### src/rtl/shift_unit_iter_if.sv
// shift_unit_iter_if: request/result bundle between the operand muxes, the shifter and write-back.
interface shift_unit_iter_if #(
    parameter int WIDTH   = 32,
    parameter int SHAMT_W = $clog2(WIDTH)
);
    logic               start;
    logic [2:0]         mode;
    logic               amt_src;
    logic [SHAMT_W-1:0] shamt_imm;
    logic [WIDTH-1:0]   amt_reg;
    logic [WIDTH-1:0]   data_in;
    logic [WIDTH-1:0]   result;
    logic               busy;
    logic               done;

    modport master (
        output start, mode, amt_src, shamt_imm, amt_reg, data_in,
        input  result, busy, done
    );

    modport slave (
        input  start, mode, amt_src, shamt_imm, amt_reg, data_in,
        output result, busy, done
    );
endinterface

### src/rtl/shift_unit_iter.sv
// shift_unit_iter: multi-cycle shifter/rotator stepping one bit per clock, amount from shamt_imm or an amt_reg slice.
// Define SHIFT_FAST_EN to load the fully shifted value in one cycle instead of iterating.
module shift_unit_iter #(
    parameter int WIDTH        = 32,
    parameter int SHAMT_W      = $clog2(WIDTH),
    parameter bit AMT_FROM_MSB = 1'b0
) (
    input logic              clk,
    input logic              reset,
    shift_unit_iter_if.slave bus
);
    localparam logic [2:0] M_NOP = 3'd0;
    localparam logic [2:0] M_SLL = 3'd1;
    localparam logic [2:0] M_SRL = 3'd2;
    localparam logic [2:0] M_SRA = 3'd3;
    localparam logic [2:0] M_ROL = 3'd4;
    localparam logic [2:0] M_ROR = 3'd5;

    typedef enum logic {IDLE, RUN} state_t;

    state_t             state, state_nx;
    logic [WIDTH-1:0]   result_q, result_nx;
    logic [SHAMT_W-1:0] cnt, cnt_nx, amt;
    logic [2:0]         mode_q, mode_nx;
    logic               done_q, done_nx, mode_ok;

    // Rotates come from the doubled word so wrap-around needs no extra muxing.
    function automatic logic [WIDTH-1:0] shift_by(
        input logic [WIDTH-1:0]   x,
        input logic [2:0]         m,
        input logic [SHAMT_W-1:0] a
    );
        logic [2*WIDTH-1:0] rol, ror;
        logic [WIDTH-1:0]   sra;
        rol = {x, x} << a;
        ror = {x, x} >> a;
        sra = $signed(x) >>> a;
        return m == M_SLL ? x << a :
               m == M_SRL ? x >> a :
               m == M_SRA ? sra :
               m == M_ROL ? rol[2*WIDTH-1:WIDTH] :
               m == M_ROR ? ror[WIDTH-1:0] : x;
    endfunction

    assign amt = !bus.amt_src ? bus.shamt_imm :
                 AMT_FROM_MSB ? bus.amt_reg[WIDTH-1 -: SHAMT_W] : bus.amt_reg[SHAMT_W-1:0];
    assign mode_ok = bus.mode inside {M_SLL, M_SRL, M_SRA, M_ROL, M_ROR};

    always_ff @(posedge clk or posedge reset) begin
        if (reset) begin
            state    <= IDLE;
            result_q <= '0;
            cnt      <= '0;
            mode_q   <= M_NOP;
            done_q   <= 1'b0;
        end else begin
            state    <= state_nx;
            result_q <= result_nx;
            cnt      <= cnt_nx;
            mode_q   <= mode_nx;
            done_q   <= done_nx;
        end
    end

    always_comb begin
        state_nx  = state;
        result_nx = result_q;
        cnt_nx    = cnt;
        mode_nx   = mode_q;
        done_nx   = 1'b0;
        if (state == IDLE) begin
            if (bus.start) begin
                state_nx = RUN;
                mode_nx  = mode_ok ? bus.mode : M_NOP;
`ifdef SHIFT_FAST_EN
                result_nx = shift_by(bus.data_in, mode_nx, amt);
                cnt_nx    = '0;
`else
                result_nx = bus.data_in;
                cnt_nx    = mode_ok ? amt : '0;
`endif
            end
        end else if (cnt != '0) begin
            result_nx = shift_by(result_q, mode_q, SHAMT_W'(1));
            cnt_nx    = cnt - SHAMT_W'(1);
        end else begin
            state_nx = IDLE;
            done_nx  = 1'b1;
        end
    end

    assign bus.result = result_q;
    assign bus.done   = done_q;
`ifdef SHIFT_FAST_EN
    assign bus.busy   = 1'b0;
`else
    assign bus.busy   = state == RUN;
`endif
endmodule

### src/flat_wrapper.sv
// flat-port wrapper written by rule: the top's interface ports become plain ports
module shift_unit_iter_flat 
#(
    parameter int WIDTH        = 32,
    parameter int SHAMT_W      = $clog2(WIDTH),
    parameter bit AMT_FROM_MSB = 1'b0
)
  (clk, reset, bus_start, bus_mode, bus_amt_src, bus_shamt_imm, bus_amt_reg, bus_data_in, bus_result, bus_busy, bus_done);
  shift_unit_iter_if #(.WIDTH(WIDTH), .SHAMT_W(SHAMT_W)) bus_i ();
  input logic clk;
  input logic reset;
  input wire logic [$bits(bus_i.start)-1:0] bus_start;
  input wire logic [$bits(bus_i.mode)-1:0] bus_mode;
  input wire logic [$bits(bus_i.amt_src)-1:0] bus_amt_src;
  input wire logic [$bits(bus_i.shamt_imm)-1:0] bus_shamt_imm;
  input wire logic [$bits(bus_i.amt_reg)-1:0] bus_amt_reg;
  input wire logic [$bits(bus_i.data_in)-1:0] bus_data_in;
  output wire logic [$bits(bus_i.result)-1:0] bus_result;
  output wire logic [$bits(bus_i.busy)-1:0] bus_busy;
  output wire logic [$bits(bus_i.done)-1:0] bus_done;
  assign bus_i.start = bus_start;
  assign bus_i.mode = bus_mode;
  assign bus_i.amt_src = bus_amt_src;
  assign bus_i.shamt_imm = bus_shamt_imm;
  assign bus_i.amt_reg = bus_amt_reg;
  assign bus_i.data_in = bus_data_in;
  assign bus_result = bus_i.result;
  assign bus_busy = bus_i.busy;
  assign bus_done = bus_i.done;
  shift_unit_iter #(.WIDTH(WIDTH), .SHAMT_W(SHAMT_W), .AMT_FROM_MSB(AMT_FROM_MSB)) u_core (.clk(clk), .reset(reset), .bus(bus_i));
endmodule
### config.mk
export PLATFORM = asap7
export DESIGN_NAME = shift_unit_iter_flat
export DESIGN_NICKNAME = d
export VERILOG_FILES = /design/src/rtl/shift_unit_iter_if.sv /design/src/rtl/shift_unit_iter.sv /design/src/flat_wrapper.sv
export SDC_FILE = /design/constraint.sdc
export NUM_CORES = 1
export LEC_CHECK = 0
export BUFFER_PORTS_ARGS = -buffer_cell BUFx4_ASAP7_75t_R
export CORE_MARGIN = 0.75
export CORE_UTILIZATION = 45
export CORNER = WC
export CTS_CLUSTER_SIZE = 16
export DETAILED_ROUTE_END_ITERATION = 8
export PLACE_DENSITY = 0.72
export SLEW_MARGIN = 0
export SYNTH_ARGS = -nofsm -noshare
export SYNTH_HDL_FRONTEND = slang
export SYNTH_SLANG_ARGS = --single-unit
### constraint.sdc
# times in ps, capacitances in fF
create_clock -name clk -period 380 [get_ports clk]
set_input_delay 76 -clock clk [delete_from_list [all_inputs] [get_ports clk]]
set_output_delay 76 -clock clk [all_outputs]
set_load 1 [all_outputs]
### asap7_excerpts/config.mk
# Excerpt of asap7/config.mk
# The design's config.mk overrides what is set with ?=.
export DONT_USE_CELLS          = *x1p*_ASAP7* *xp*_ASAP7*
export DONT_USE_CELLS          += SDF* ICG*
export PLACE_DENSITY ?= 0.60
export MIN_ROUTING_LAYER       ?= M2
export MIN_CLK_ROUTING_LAYER   ?= M4
export MAX_ROUTING_LAYER       ?= M7
### asap7_excerpts/tech.lef
# Excerpt of asap7/lef/asap7_tech_1x_201209.lef
LAYER M2
  TYPE ROUTING ;
  DIRECTION HORIZONTAL ;
  WIDTH 0.018 ;
  PITCH 0.045 0.036 ;
END M2
LAYER M3
  TYPE ROUTING ;
  DIRECTION VERTICAL ;
  PITCH 0.036 ;
  WIDTH 0.018 ;
END M3
LAYER M4
  TYPE ROUTING ;
  DIRECTION HORIZONTAL ;
  PITCH 0.048 ;
  WIDTH 0.024 ;
END M4
LAYER M5
  TYPE ROUTING ;
  DIRECTION VERTICAL ;
  PITCH 0.048 ;
  WIDTH 0.024 ;
END M5
LAYER M6
  TYPE ROUTING ;
  DIRECTION HORIZONTAL ;
  PITCH 0.064 ;
  WIDTH 0.032 ;
END M6
LAYER M7
  TYPE ROUTING ;
  DIRECTION VERTICAL ;
  PITCH 0.064 ;
  WIDTH 0.032 ;
  TYPE ROUTING ;
  DIRECTION VERTICAL ;
END M7
# Excerpt of asap7/lef/asap7sc7p5t_28_R_1x_220121a.lef
SITE asap7sc7p5t
  CLASS CORE ;
  SIZE 0.054 BY 0.270 ;
END asap7sc7p5t
### asap7_excerpts/setRC.tcl
# Excerpt of asap7/setRC.tcl
# Resistance in kohm and capacitance in fF, per um of wire. Final timing uses extracted values instead.
set_layer_rc -layer M2 -resistance 4.62311E-02 -capacitance 1.84542E-01
set_layer_rc -layer M3 -resistance 3.63251E-02 -capacitance 1.53955E-01
set_layer_rc -layer M4 -resistance 2.03083E-02 -capacitance 1.89434E-01
set_layer_rc -layer M5 -resistance 1.93005E-02 -capacitance 1.71593E-01
set_layer_rc -layer M6 -resistance 1.18619E-02 -capacitance 1.76146E-01
set_layer_rc -layer M7 -resistance 1.25311E-02 -capacitance 1.47030E-01
set_wire_rc -signal -resistance 3.23151E-02 -capacitance 1.73323E-01
set_wire_rc -clock -resistance 5.13971E-02 -capacitance 1.44549E-01
### asap7_excerpts/cells.lib
/* Excerpt of the cell library that the flow read, with its values unchanged. It holds, for a
   selection of cell families, the type with the most total area after synthesis of the first run.
   It also covers part of the worst setup path after synthesis of the first run. Delay tables are
   given for some arcs of that path. Of an arc's conditions, only those that set its delay on the
   path are kept. Further tables are examples, with their first few index points only. All files
   have the units and conditions of the first. Other cells, attributes and tables are omitted. */
/* asap7/lib/NLDM/asap7sc7p5t_AO_RVT_SS_nldm_211120.lib.gz */
library (asap7sc7p5t_AO_RVT_SS_nldm_211120) {
  delay_model : table_lookup;
  capacitive_load_unit (1,ff);
  leakage_power_unit : "1pW";
  time_unit : "1ps";
  voltage_unit : "1V";
  input_threshold_pct_fall : 50;
  input_threshold_pct_rise : 50;
  nom_temperature : 100;
  nom_voltage : 0.63;
  output_threshold_pct_fall : 50;
  output_threshold_pct_rise : 50;
  slew_lower_threshold_pct_fall : 10;
  slew_lower_threshold_pct_rise : 10;
  slew_upper_threshold_pct_fall : 90;
  slew_upper_threshold_pct_rise : 90;
  operating_conditions (PVT_0P63V_100C) {
    process : 1;
    temperature : 100;
    voltage : 0.63;
  }
  power_lut_template (power_template_7x7_x1) {
    variable_1 : input_transition_time;
    variable_2 : total_output_net_capacitance;
  }
  cell (AOI21x1_ASAP7_75t_R) {
    area : 0.11664;
    leakage_power () {
      value : 1808.77;
    }
    pin (Y) {
      direction : output;
      function : "(!A1 * !B) + (!A2 * !B)";
      max_capacitance : 23.04;
      internal_power () {
        related_pin : "B";
        when : "(!A1 * !A2)";
        rise_power (power_template_7x7_x1) {
          index_1 ("5, 10");
          index_2 ("0.36, 0.72, 1.44");
          values ( \
            "0.200652, 0.203109, 0.205499", \
            "0.197194, 0.198497, 0.201879" \
          );
        }
      }
    }
    pin (A1) {
      direction : input;
      capacitance : 1.02945;
      rise_capacitance : 1.02081;
      fall_capacitance : 1.02945;
    }
    pin (A2) {
      direction : input;
      capacitance : 0.885352;
      rise_capacitance : 0.885352;
      fall_capacitance : 0.883103;
    }
    pin (B) {
      direction : input;
      capacitance : 1.06635;
      rise_capacitance : 1.06635;
      fall_capacitance : 1.06424;
    }
  }
}
/* asap7/lib/NLDM/asap7sc7p5t_OA_RVT_SS_nldm_211120.lib.gz */
library (asap7sc7p5t_OA_RVT_SS_nldm_211120) {
  lu_table_template (delay_template_7x7_x1) {
    variable_1 : input_net_transition;
    variable_2 : total_output_net_capacitance;
  }
  cell (OA211x2_ASAP7_75t_R) {
    area : 0.11664;
    leakage_power () {
      value : 2244.72;
    }
    pin (Y) {
      direction : output;
      function : "(A1 * B * C) + (A2 * B * C)";
      max_capacitance : 92.16;
      timing () {
        related_pin : "C";
        timing_sense : positive_unate;
        timing_type : combinational;
        when : "(A1 * A2 * B)";
        cell_fall (delay_template_7x7_x1) {
          index_1 ("5, 10, 20, 40, 80, 160, 320");
          index_2 ("1.44, 2.88, 5.76, 11.52, 23.04, 46.08, 92.16");
          values ( \
            "55.3076, 61.622, 71.4805, 87.7391, 116.997, 173.55, 285.534", \
            "56.8892, 63.1709, 73.0247, 89.2667, 118.586, 175.052, 287.016", \
            "60.2558, 66.5479, 76.3532, 92.6877, 122.004, 178.452, 290.452", \
            "67.6786, 73.9354, 83.786, 100.105, 129.462, 185.945, 297.911", \
            "82.7357, 88.9136, 98.7675, 115.105, 144.441, 200.895, 312.886", \
            "109.168, 115.834, 126.065, 142.508, 171.878, 228.248, 340.224", \
            "146.833, 154.321, 165.662, 183.218, 213.314, 269.73, 381.673" \
          );
        }
      }
    }
    pin (A1) {
      direction : input;
      capacitance : 0.452518;
      rise_capacitance : 0.450054;
      fall_capacitance : 0.452518;
    }
    pin (A2) {
      direction : input;
      capacitance : 0.481403;
      rise_capacitance : 0.481403;
      fall_capacitance : 0.480953;
    }
    pin (B) {
      direction : input;
      capacitance : 0.364942;
      rise_capacitance : 0.364942;
      fall_capacitance : 0.359935;
    }
    pin (C) {
      direction : input;
      capacitance : 0.375156;
      rise_capacitance : 0.375156;
      fall_capacitance : 0.368269;
    }
  }
}
/* asap7/lib/NLDM/asap7sc7p5t_SEQ_RVT_SS_nldm_220123.lib */
library (asap7sc7p5t_SEQ_RVT_SS_nldm_220123) {
  power_lut_template (passive_power_template_7x1) {
    variable_1 : input_transition_time;
  }
  cell (DFFASRHQNx1_ASAP7_75t_R) {
    area : 0.37908;
    leakage_power () {
      value : 4004.39;
    }
    pin (QN) {
      direction : output;
      function : "IQN";
      max_capacitance : 46.08;
    }
    pin (CLK) {
      direction : input;
      capacitance : 0.433982;
      rise_capacitance : 0.433982;
      fall_capacitance : 0.433396;
      internal_power () {
        when : "(!D * !RESETN * !SETN * !QN)";
        rise_power (passive_power_template_7x1) {
          index_1 ("5, 10, 20");
          values ( \
            "0.212268, 0.210696, 0.208206" \
          );
        }
      }
    }
    pin (D) {
      direction : input;
      capacitance : 0.527811;
      rise_capacitance : 0.527811;
      fall_capacitance : 0.521693;
    }
    pin (RESETN) {
      direction : input;
      capacitance : 0.704025;
      rise_capacitance : 0.704025;
      fall_capacitance : 0.701066;
    }
    pin (SETN) {
      direction : input;
      capacitance : 1.02641;
      rise_capacitance : 1.02641;
      fall_capacitance : 1.0259;
    }
    ff (IQN,IQNN) {
      clear : "!SETN";
      clocked_on : "CLK";
      next_state : "!D";
      preset : "!RESETN";
    }
  }
}
/* asap7/lib/NLDM/asap7sc7p5t_SIMPLE_RVT_SS_nldm_211120.lib.gz */
library (asap7sc7p5t_SIMPLE_RVT_SS_nldm_211120) {
  lu_table_template (delay_template_7x7_x1) {
    variable_1 : input_net_transition;
    variable_2 : total_output_net_capacitance;
  }
  cell (AND2x4_ASAP7_75t_R) {
    area : 0.1458;
    pin (Y) {
      direction : output;
      function : "(A * B)";
      max_capacitance : 184.32;
      timing () {
        related_pin : "A";
        timing_sense : positive_unate;
        timing_type : combinational;
        cell_fall (delay_template_7x7_x1) {
          index_1 ("5, 10, 20, 40, 80, 160, 320");
          index_2 ("2.88, 5.76, 11.52, 23.04, 46.08, 92.16, 184.32");
          values ( \
            "28.6154, 33.2683, 41.2069, 55.7248, 83.9237, 139.918, 251.681", \
            "30.2668, 34.9419, 42.8763, 57.4039, 85.6072, 141.6, 253.367", \
            "33.8165, 38.4801, 46.4199, 60.959, 89.1822, 145.18, 256.948", \
            "41.166, 45.7894, 53.7064, 68.2705, 96.4793, 152.477, 264.248", \
            "52.9337, 57.8123, 65.9665, 80.587, 108.803, 164.814, 276.547", \
            "68.7094, 74.0895, 82.6853, 97.5509, 125.807, 181.814, 293.544", \
            "90.0822, 96.0803, 105.4, 120.829, 149.275, 205.306, 317.226" \
          );
        }
      }
    }
    pin (A) {
      direction : input;
      capacitance : 0.952813;
      rise_capacitance : 0.952813;
      fall_capacitance : 0.933266;
    }
    pin (B) {
      direction : input;
      capacitance : 0.914873;
      rise_capacitance : 0.914334;
      fall_capacitance : 0.914873;
    }
  }
}
* Use of the excerpt's cells after synthesis of the first run
** Cells by type
- DFFASRHQNx1 :: count 42, area 15.921 µm²
- AOI21x1 :: count 34, area 3.966 µm²
- OA211x2 :: count 31, area 3.616 µm²
- AND2x4 :: count 1, area 0.146 µm²
- other types (22) :: count 227, area 18.721 µm²
- total :: count 335, area 42.369 µm²

* Cell delays on the worst setup path before layout of the first run
Ideal clock, no wire load.
** Launch
- Path type :: register to register
- Clock arrival at the launching flip-flop :: 0.0 ps
** Arcs
- DFFASRHQNx1 :: timing arc CLK->QN, edge in and out rise->rise, slew at the input 0.0 ps, load 3.70 fF, arc delay 101.5 ps
- AND5x2 :: timing arc C->Y, edge in and out rise->rise, slew at the input 73.2 ps, load 2.92 fF, arc delay 75.2 ps
- OAI21x1 :: timing arc A2->Y, edge in and out rise->fall, slew at the input 36.5 ps, load 5.67 fF, arc delay 41.2 ps
- AND2x4 :: timing arc A->Y, edge in and out fall->fall, slew at the input 66.2 ps, load 4.09 fF, arc delay 50.9 ps
- BUFx6f :: timing arc A->Y, edge in and out fall->fall, slew at the input 19.7 ps, load 3.96 fF, arc delay 30.0 ps
- OA211x2 :: timing arc C->Y, edge in and out fall->fall, slew at the input 14.1 ps, load 1.06 fF, arc delay 56.6 ps
- AOI21x1 :: timing arc B->Y, edge in and out fall->rise, slew at the input 22.6 ps, load 0.53 fF, arc delay 18.8 ps
** At the end point
- Arrival :: 374.2 ps
- Data required time :: 342.2 ps
- Slack :: -32.0 ps

==> impl_metrics.tcl, run 1 <==
set metrics [dict create \
    outcome "finished with violations" \
    violations "negative setup slack" \
    m2_length_um 337 \
    drt-vias-per-instance 6.62 \
    die_y_um 11.2 \
    clock-sinks 42 \
    ys_warn_count 1 \
    syn_area_per_cell_sq_um 0.126 \
    worst_ep_arrival_time_ps 456 \
    leakage_nw 564 \
    grt_max_degree 54 \
    r2r_slack_ps -26 \
    criticalPathCategory "reg -> reg" \
    drt_pass1_iterations 4 \
    synth-xor-area-share_pct 1.14 \
    yosys.area_share.simple_pct 20.9 \
    worst-slew-pin-transition_ps 162 \
    dieArea_sq_um 126 \
    yosys-top-cells-count "AO21x1 (45), INVx1 (45), DFFASRHQNx1 (42)" \
    cts_tree "done" \
    coreArea_sq_um 91.3 \
    max_stage_delay_ps 124 \
    dp.cells 527 \
    numCtsBuffers 5 \
    startpoint_type "register" \
    synth_top_area_share_pct 37.6 \
    fin_crit_sh_pct 107 \
    htree_levels 2 \
    n_antenna_cell 0 \
    grt_pass1_wl_um 1520 \
    portBuffers 82 \
    ys_seq_area_share_pct 37.6 \
    max_freq_mhz 2460 \
    crit_fanout 16 \
    gp_congestion 0.539 \
    dp_slack_ps -69.0 \
    hpwl_um 656 \
    crit_chain "XOR2x2 -> BUFx6f -> AND3x1 -> AO21x1 -> OA211x2 -> AOI21x1" \
    finClkSkew_ps 8.84 \
    clockRootBuffer "BUFx2" \
    clk_path_buf_depth 2 \
    stdcell_count 541 \
    clk_pin_slew_ps 58 \
    cap_viol_max_count 0 \
    rsz0062_at_grt "yes" \
    wl_m4_um 98 \
    synth_ff_type "DFFASRHQNx1" \
    nFillCells 551 \
    fp-row-count 35 \
    areaGrowthSynthToFinish_pct 34.0 \
    crit_path_top_delay_cell "DFFASRHQNx1" \
    yosysUniqueCellTypes 26 \
    insertion_delay_ps 80 \
    async_flop_share_pct 100 \
    cts_hold_buf 0 \
    via_count 3581 \
    synthTopCellsByArea "DFFASRHQNx1 (38%), AOI21x1 (9.4%), AO21x1 (9.3%)" \
    drive_above_1_share_pct 37.2 \
    die_w_um 11.2 \
    yosys.area_share.adder_pct 0 \
    power_density_nw_per_um2 18100 \
    finalHoldViolCount 0 \
    worst_ep_required_time_ps 430 \
    ant_nets 0 \
    synth_cells 335 \
    ir_worst_vdd_uv 5450 \
    setup_violations 33 \
    initial_core_util_pct 46.4 \
    first_iter_violations 85 \
    synth_seq_cells 42 \
    hp-class "in -> reg" \
    overflow 0 \
    m3_length_um 462 \
    synth-compound-area-share_pct 30.5 \
    worst-path-buf-inv 1 \
    synth_comb_area_leader "compound AO/OA/AOI/OAI gates" \
    syn-cell-area_sq_um 42.4 \
    grtUsageTotal_pct 9.32 \
    postRouteWirelength_um 938 \
    min_period_ps 406 \
    nets 547 \
    remaining_drc_errors 0 \
    cp_top_family "flip-flops" \
    io_pins 110 \
    yosys.area.top_type "DFFASRHQNx1" \
    finalSetupTns_ps -607 \
    end_kind "register" \
    report.final.slew_viol_count 0 \
    wire_per_inst_um 1.73 \
    relSlewSlack_pct 49.4 \
    grt_pass1_vias 3502 \
    fin_ws_ps -26.0 \
]
-- flip-flops by register name, indices dropped and copies added, names as in the netlist --
register	cells
u_core.cnt	5
u_core.bus.result	32
u_core.mode_q	3
u_core.bus.done	1
u_core.bus.busy	1
-- worst reg2reg max path: stages, from the launching register on --
cell and delay, ps:
DFFASRHQNx1 124, XOR2x2 71, BUFx6f 44, AND3x1 32, AO21x1 34, OA211x2 51, AOI21x1 20
-- layout by cell type, fill, tap and decap left out, types with 2 or more instances in the layout --
| master | n |
|---|---|
| OAI21x1 | 4 |
| NAND2x1 | 35 |
| BUFx6f | 9 |
| INVx1 | 43 |
| XNOR2x2 | 2 |
| OA211x2 | 31 |
| AO21x1 | 45 |
| DFFASRHQNx1 | 42 |
| BUFx4 | 81 |
| AOI21x1 | 34 |
| AND3x1 | 38 |
| NAND2x2 | 4 |
| TIEHIx1 | 42 |
| OA21x2 | 2 |
| BUFx2 | 21 |
| NOR3x1 | 2 |
| NOR2x1 | 2 |
| AND2x2 | 9 |
| AO32x1 | 2 |
| BUFx3 | 5 |
| OR3x1 | 4 |
-- final timing paths --
kind                                       start                     to  depth (start not counted)
min in group asynchronous                  reset  u_core.bus.result[12]                          2
setup / recovery                u_core.mode_q[2]   u_core.bus.result[3]                          6
hold reg to reg            u_core.bus.result[27]  u_core.bus.result[27]                          1
setup reg to reg                u_core.mode_q[2]   u_core.bus.result[3]                          6
hold / removal                       bus_mode[1]       u_core.mode_q[2]                          3
max in group asynchronous                  reset   u_core.bus.result[1]                          3
-- where the power goes --
part / leakage, nW / internal (W) / switching (W) / total (W)
combinational: 450 / 0.000389 / 0.000339 / 0.000728
clock: 6.60 / 0.0000145 / 0.0000311 / 0.0000457
sequential: 108 / 0.000191 / 0.0000603 / 0.000252
total: 564 / 0.000595 / 0.000430 / 0.00103
-- stage by stage --
| stage | hold WS [ps] | total power (W) | util (%) | area (sq um) |
|---|---|---|---|---|
| floorplan | 88.5 | 0.000802 | - | 44.4 |
| global placement | 94.6 | 0.000930 | 60.1 | 54.9 |
| detailed placement | 95.2 | 0.000938 | 60.1 | 54.9 |
| CTS | 26.6 | 0.00101 | 61.8 | 56.5 |
| global route | 23.6 | 0.00107 | 62.1 | 56.8 |
| finish | 27.7 | 0.00103 | 62.1 | 56.8 |
-- cell families after synthesis --
kind of cell	count (synthesis)
AO/OA/AOI/OAI	121
AND/OR/NAND/NOR	96
buffers and inverters	72
flip-flops	42
XOR/XNOR	3
other	1
-- cell type report --
cell class	count	area (sq um)	share of cell area, %
multi-input cells	223	22.8	40.2
well taps	70	2.04	3.60
inverters	45	2.08	3.67
repair buffers	112	11.5	20.3
clock buffers	7	0.510	0.899
flip-flops and latches	42	15.9	28.1
tie cells	42	1.84	3.24
-- routing by layer --
metal | track usage, % | up-vias | part of all wire, %
M1 | - | 1373 | -
M2 | 21.1 | 1903 | 36
M3 | 18.9 | 255 | 49
M4 | 2.18 | 50 | 10
M5 | 3.24 | 0 | 4.3
M6 | 0 | 0 | 0
M7 | 0 | - | 0
-- repair_timing --
action / in CTS / in global routing
resized for setup: 12 / 10
setup buffers: 4 / 0
pin swaps: 1 / 1
cloned: 3 / 0
endpoints found under the setup margin: 33 / 33
No activity file was read; power rests on OpenSTA's default activity.
==> inputs of run 2 (changes only) <==
--- a/config.mk
+++ b/config.mk
@@ -6,6 +6,7 @@
 export NUM_CORES = 1
 export LEC_CHECK = 0
 export BUFFER_PORTS_ARGS = -buffer_cell BUFx4_ASAP7_75t_R
+export CORE_ASPECT_RATIO = 1.1
 export CORE_MARGIN = 0.75
 export CORE_UTILIZATION = 45
 export CORNER = WC
==> run 2 against run 1 <==
The flow still finishes with violations (negative setup slack). Maximum frequency is 1.0% higher. Sequential cell count is the same. Clock power grew 32%. Critical path depth is the same. Register-to-register slack improved by 4 ps. Sequential share of layout area increased by 0.11 points. Non-clock buffer count is 3 lower. Global-route usage decreased by 0.47 points. Combinational power is 3.3% lower. Utilization down 0.85 points. Largest power group unchanged. Hold slack worse by 9.1 ps. Worst setup slack gained 4.1 ps.
==> impl_metrics.tcl, run 2 (same netlist as run 1, synthesis figures left out) <==
set metrics [dict create \
    max_stage_delay_ps 123 \
    clk_path_buf_depth 2 \
    use_m2_pct 20.5 \
    end_kind "register" \
    min_period_ps 402 \
    r2r_end "u_core.bus.result[3]" \
    wire_per_inst_um 1.66 \
    startpoint_type "register" \
    htree_levels 2 \
    insertion_delay_ps 81 \
    multi_input_area_sq_um 22.7 \
    hold_ws_ps 18.6 \
    worst_ep_arrival_time_ps 455 \
    numCtsBuffers 5 \
    postRouteWirelength_um 898 \
    grtUsageTotal_pct 8.85 \
    hpwl_um 648 \
    outcome "finished with violations" \
    grt_pass1_wl_um 1450 \
    setup_violations 31 \
    portBuffers 82 \
    violations "negative setup slack" \
    reg2reg_depth 6 \
    relSlewSlack_pct 60.8 \
    cap_viol_max_count 0 \
    cp_top_family "flip-flops" \
    largest_reg_flops 32 \
    die_y_um 11.7 \
    grtUsagem4_pct 1.85 \
    nets 543 \
    worst_ep_required_time_ps 433 \
    clock-sinks 42 \
    finalHoldViolCount 0 \
    overflow 0 \
    grt.busiest_layer "M2" \
    grt_max_degree 65 \
    report.final.slew_viol_count 0 \
    final_util_pct 61.3 \
    clockRootBuffer "BUFx2" \
    leakage_nw 557 \
    power_density_nw_per_um2 18000 \
    crit_chain "XOR2x2 -> BUFx6f -> AND3x1 -> AO21x1 -> OA211x2 -> AOI21x1" \
    r2r_slack_ps -22 \
    remaining_drc_errors 0 \
    initial_core_util_pct 45.9 \
    cts_tree "done" \
    seq_area_sq_um 15.9 \
    worst-path-buf-inv 1 \
    die_w_um 10.8 \
    first_iter_violations 118 \
    io_pins 110 \
    finClkSkew_ps 8.87 \
    clk_pin_slew_ps 59 \
    drive_above_1_share_pct 36.5 \
    layout_commonest_cell "BUFx4" \
    fp-row-count 37 \
    fin_area_sq_um 56.5 \
    n_antenna_cell 0 \
    crit_path_start "u_core.mode_q[2]" \
    crit_fanout 18 \
    crit_path_top_delay_cell "DFFASRHQNx1" \
    coreArea_sq_um 92.2 \
    use_m3_pct 17.9 \
    areaGrowthSynthToFinish_pct 33.4 \
    ant_nets 0 \
    fin_crit_sh_pct 106 \
    drt-vias-per-instance 6.43 \
    hp-class "in -> async" \
    layout_common_cells "BUFx4 (81), AO21x1 (45), INVx1 (43)" \
    criticalPathCategory "reg -> reg" \
    worst-slew-pin-transition_ps 126 \
    gp_congestion 0.529 \
    max_freq_mhz 2490 \
    fin_ws_ps -21.9 \
    via_count 3483 \
    cts_hold_buf 0 \
    timing.rr.start "u_core.mode_q[2]" \
    dieArea_sq_um 126 \
    rsz0062_at_grt "yes" \
    ir_worst_vdd_uv 6660 \
    grt_pass1_vias 3351 \
    place_area_sq_um 54.7 \
    drt_pass1_iterations 4 \
    nFillCells 529 \
]
run 2: through the flow:
stage / total power (W) / instances / worst slack, ps / setup TNS, ps
3_3_place_gp: 0.000922 / 529 / -55.9 / -1674
6_report: 0.00102 / 542 / -21.9 / -555
4_1_cts: 0.000999 / 540 / -24.0 / -642
3_5_place_dp: 0.000929 / 529 / -61.2 / -1798
2_1_floorplan: 0.000802 / 376 / -20.6 / -585
5_1_grt: 0.00106 / 542 / -31.2 / -807
run 2: power by group:
group          leakage, nW  internal (W)  total [W]  switching (W)
sequential             108      0.000191   0.000252      0.0000604
combinational          436      0.000374   0.000704       0.000329
clock                 13.2     0.0000281  0.0000604      0.0000323
run 2: how the worst max path moves through the flow:
stage	cells past startpoint	slack (ps)	end
floorplan	6	-21	u_core.bus.result[2]
global placement	5	-56	u_core.bus.result[5]
detailed placement	5	-61	u_core.bus.result[17]
CTS	5	-24	u_core.bus.result[20]
global route	6	-31	u_core.bus.result[5]
finish	6	-22	u_core.bus.result[3]
run 2: final cells by class:
type | instances | share of cell area, %
sequential | 42 | 28.2
tap | 74 | 3.82
multi-input combinational | 222 | 40.1
timing repair buffer | 109 | 19.6
clock buffer | 8 | 1.44
tie | 42 | 3.25
inverter | 45 | 3.64
run 2: per-layer routing:
metal | routed length, um | vias to the layer above
M1 | - | 1365
M2 | 325 | 1853
M3 | 443 | 224
M4 | 93 | 41
M5 | 36 | 0
M6 | 0 | 0
M7 | 0 | -
run 2: repair_timing:
| action | in CTS | in global routing |
|---|---|---|
| endpoints found under the setup margin | 33 | 32 |
| setup buffers | 2 | 2 |
| cloned | 1 | 1 |
| gates resized for setup | 5 | 15 |
| pin swaps | 1 | 3 |
==> inputs of run 3 (changes only) <==
--- a/config.mk
+++ b/config.mk
@@ -6,13 +6,14 @@
 export NUM_CORES = 1
 export LEC_CHECK = 0
 export BUFFER_PORTS_ARGS = -buffer_cell BUFx4_ASAP7_75t_R
+export CAP_MARGIN = 20
 export CORE_ASPECT_RATIO = 1.1
 export CORE_MARGIN = 0.75
 export CORE_UTILIZATION = 45
 export CORNER = WC
 export CTS_CLUSTER_SIZE = 16
 export DETAILED_ROUTE_END_ITERATION = 8
-export PLACE_DENSITY = 0.72
+export PLACE_DENSITY = 0.69
 export SLEW_MARGIN = 0
 export SYNTH_ARGS = -nofsm -noshare
 export SYNTH_HDL_FRONTEND = slang
==> constraint.sdc (replaced) <==
# times in ps, capacitances in fF
create_clock -name clk -period 490 [get_ports clk]
set_input_delay 98 -clock clk [delete_from_list [all_inputs] [get_ports clk]]
set_output_delay 98 -clock clk [all_outputs]
set_load 1 [all_outputs]
==> run 3 against run 2 <==
The flow now finishes without violations. Critical endpoint is now bus_busy. First-iteration DRC count is 2.5% higher. Critical path depth shrank 3. Combinational power is 29% lower. Clock power down 41%. Worst setup slack improved by 49 ps. Largest power group unchanged. Final cell count shrank 2.8%. Via count shrank 3.6%.
==> impl_metrics.tcl, run 3 (same netlist as run 1, synthesis figures left out) <==
set metrics [dict create \
    numCtsBuffers 5 \
    swShare_pct 42.5 \
    layout_commonest_cell "BUFx4" \
    clock-sinks 42 \
    initial_core_util_pct 45.9 \
    hold_ws_ps 50.8 \
    finClkSkew_ps 7.33 \
    gp_congestion 0.532 \
    grt_pass1_wl_um 1450 \
    seq_area_sq_um 15.9 \
    rsz0062_at_grt "no" \
    multi_input_area_sq_um 22.2 \
    clk_path_buf_depth 2 \
    clockRootBuffer "BUFx2" \
    finalHoldViolCount 0 \
    remaining_drc_errors 0 \
    use_m3_pct 17.9 \
    place_area_sq_um 53.7 \
    hp-class "in -> reg" \
    dieArea_sq_um 126 \
    nFillCells 554 \
    io_pins 110 \
    dp.cells 519 \
    end_kind "primary output" \
    layout_common_cells "BUFx4 (82), AO21x1 (45), INVx1 (44)" \
    finalSetupTns_ps 0 \
    via_count 3359 \
    worst-slew-pin-transition_ps 204 \
    grt_pass1_vias 3338 \
    n_antenna_cell 0 \
    coreArea_sq_um 92.2 \
    power_frac_comb_pct 68.1 \
    outcome "finished clean" \
    drt-vias-per-instance 6.37 \
    clk_pin_slew_ps 55 \
    stdcell_count 527 \
    ant_nets 0 \
    max_freq_mhz 2160 \
    areaGrowthSynthToFinish_pct 28.0 \
    fin_area_sq_um 54.3 \
    fp-row-count 37 \
    die_w_um 10.8 \
    clkPwrFrac_pct 4.9 \
    relSlewSlack_pct 36.1 \
    worst_ep_arrival_time_ps 365 \
    drive_above_1_share_pct 33.8 \
    setup_violations 0 \
    grt_max_degree 66 \
    ir_worst_vdd_uv 4740 \
    drt_pass1_iterations 4 \
    die_y_um 11.7 \
    grtUsageTotal_pct 8.74 \
    grt.busiest_layer "M2" \
    htree_levels 2 \
    fin_crit_sh_pct 94.5 \
    cap_viol_max_count 0 \
    cts_tree "done" \
    seqPwrFrac_pct 27.1 \
    min_period_ps 463 \
    use_m2_pct 19.8 \
    first_iter_violations 121 \
    leakage_nw 513 \
    insertion_delay_ps 81 \
    postRouteWirelength_um 863 \
    startpoint_type "register" \
    nets 529 \
    largest_reg_flops 32 \
    intPower_w 0.000421 \
    crit_fanout 9 \
    power_density_nw_per_um2 13500 \
    worst_ep_required_time_ps 392 \
    grtUsagem4_pct 1.92 \
    overflow 0 \
    p_sw_w 0.000312 \
    portBuffers 82 \
    hpwl_um 626 \
    wire_per_inst_um 1.64 \
    criticalPathCategory "reg -> out" \
    report.final.slew_viol_count 0 \
]
[run 3: changes by cell type in the layout (fill, tap and decap cells not counted)]
cell,before,now
BUFx5,0,3
AND2x6,1,0
BUFx3,5,0
INVx1,43,44
BUFx8,1,0
BUFx2,20,19
NAND2x1,36,38
NAND2x2,3,0
BUFx10,2,0
BUFx4,81,82
INVx6,1,0
BUFx6f,7,0
BUFx4f,1,0
[run 3: worst paths after layout]
check                                      start               endpoint  slack [ps]  cells after the start
setup / recovery                 u_core.bus.busy               bus_busy          27                      3
hold / removal                       bus_mode[1]       u_core.mode_q[2]          51                      3
setup reg to reg                   u_core.cnt[1]  u_core.bus.result[21]          59                      6
hold reg to reg            u_core.bus.result[20]  u_core.bus.result[20]          94                      1
max in group asynchronous                  reset   u_core.bus.result[9]         286                      3
min in group asynchronous                  reset  u_core.bus.result[13]          65                      2
[run 3: power groups by stage]
| stage | Clock, W | Combinational (W) | Sequential [W] |
|---|---|---|---|
| after floorplan | 0 | 0.000422 | 0.000192 |
| after global placement | 0 | 0.000494 | 0.000202 |
| after detailed placement | 0 | 0.000497 | 0.000202 |
| after CTS | 0.0000367 | 0.000501 | 0.000199 |
| after global routing | 0.0000390 | 0.000525 | 0.000202 |
| final | 0.0000357 | 0.000499 | 0.000198 |
[run 3: layout make-up]
type                    instances  area share (%)
inverters                      45            3.65
repair buffers                 97            17.7
tie cells                      42            3.39
multi-input cells             220            41.0
clock buffers                   7           0.941
well taps                      74            3.98
flip-flops and latches         42            29.3
[run 3: worst max-delay path, stage by stage, from the launching register on]
cell and delay, ps:
DFFASRHQNx1 105, BUFx2 54, INVx1 62, BUFx4 63
[run 3: metrics by stage]
stage	utilization (%)	setup WS, ps	power [W]
CTS	58.8	21.5	0.000736
floorplan	-	78.0	0.000614
global route	58.8	2.74	0.000767
detailed placement	58.2	67.3	0.000700
global placement	58.2	71.6	0.000695
finish	58.8	26.9	0.000733
[run 3: per-layer routing]
layer	vias to the layer above	share of wire (%)	wire [um]
M7	-	0	0
M6	0	0	0
M5	0	3.8	33
M4	39	8.9	77
M3	196	50	430
M2	1790	37	321
M1	1334	-	-
[run 3: repair_timing]
| action | 4_1_cts | 5_1_grt |
|---|---|---|
| resized for setup | 0 | 0 |
| setup buffers | 1 | 0 |
| hold buffers | 0 | 0 |
| setup endpoints to repair | 1 | 0 |
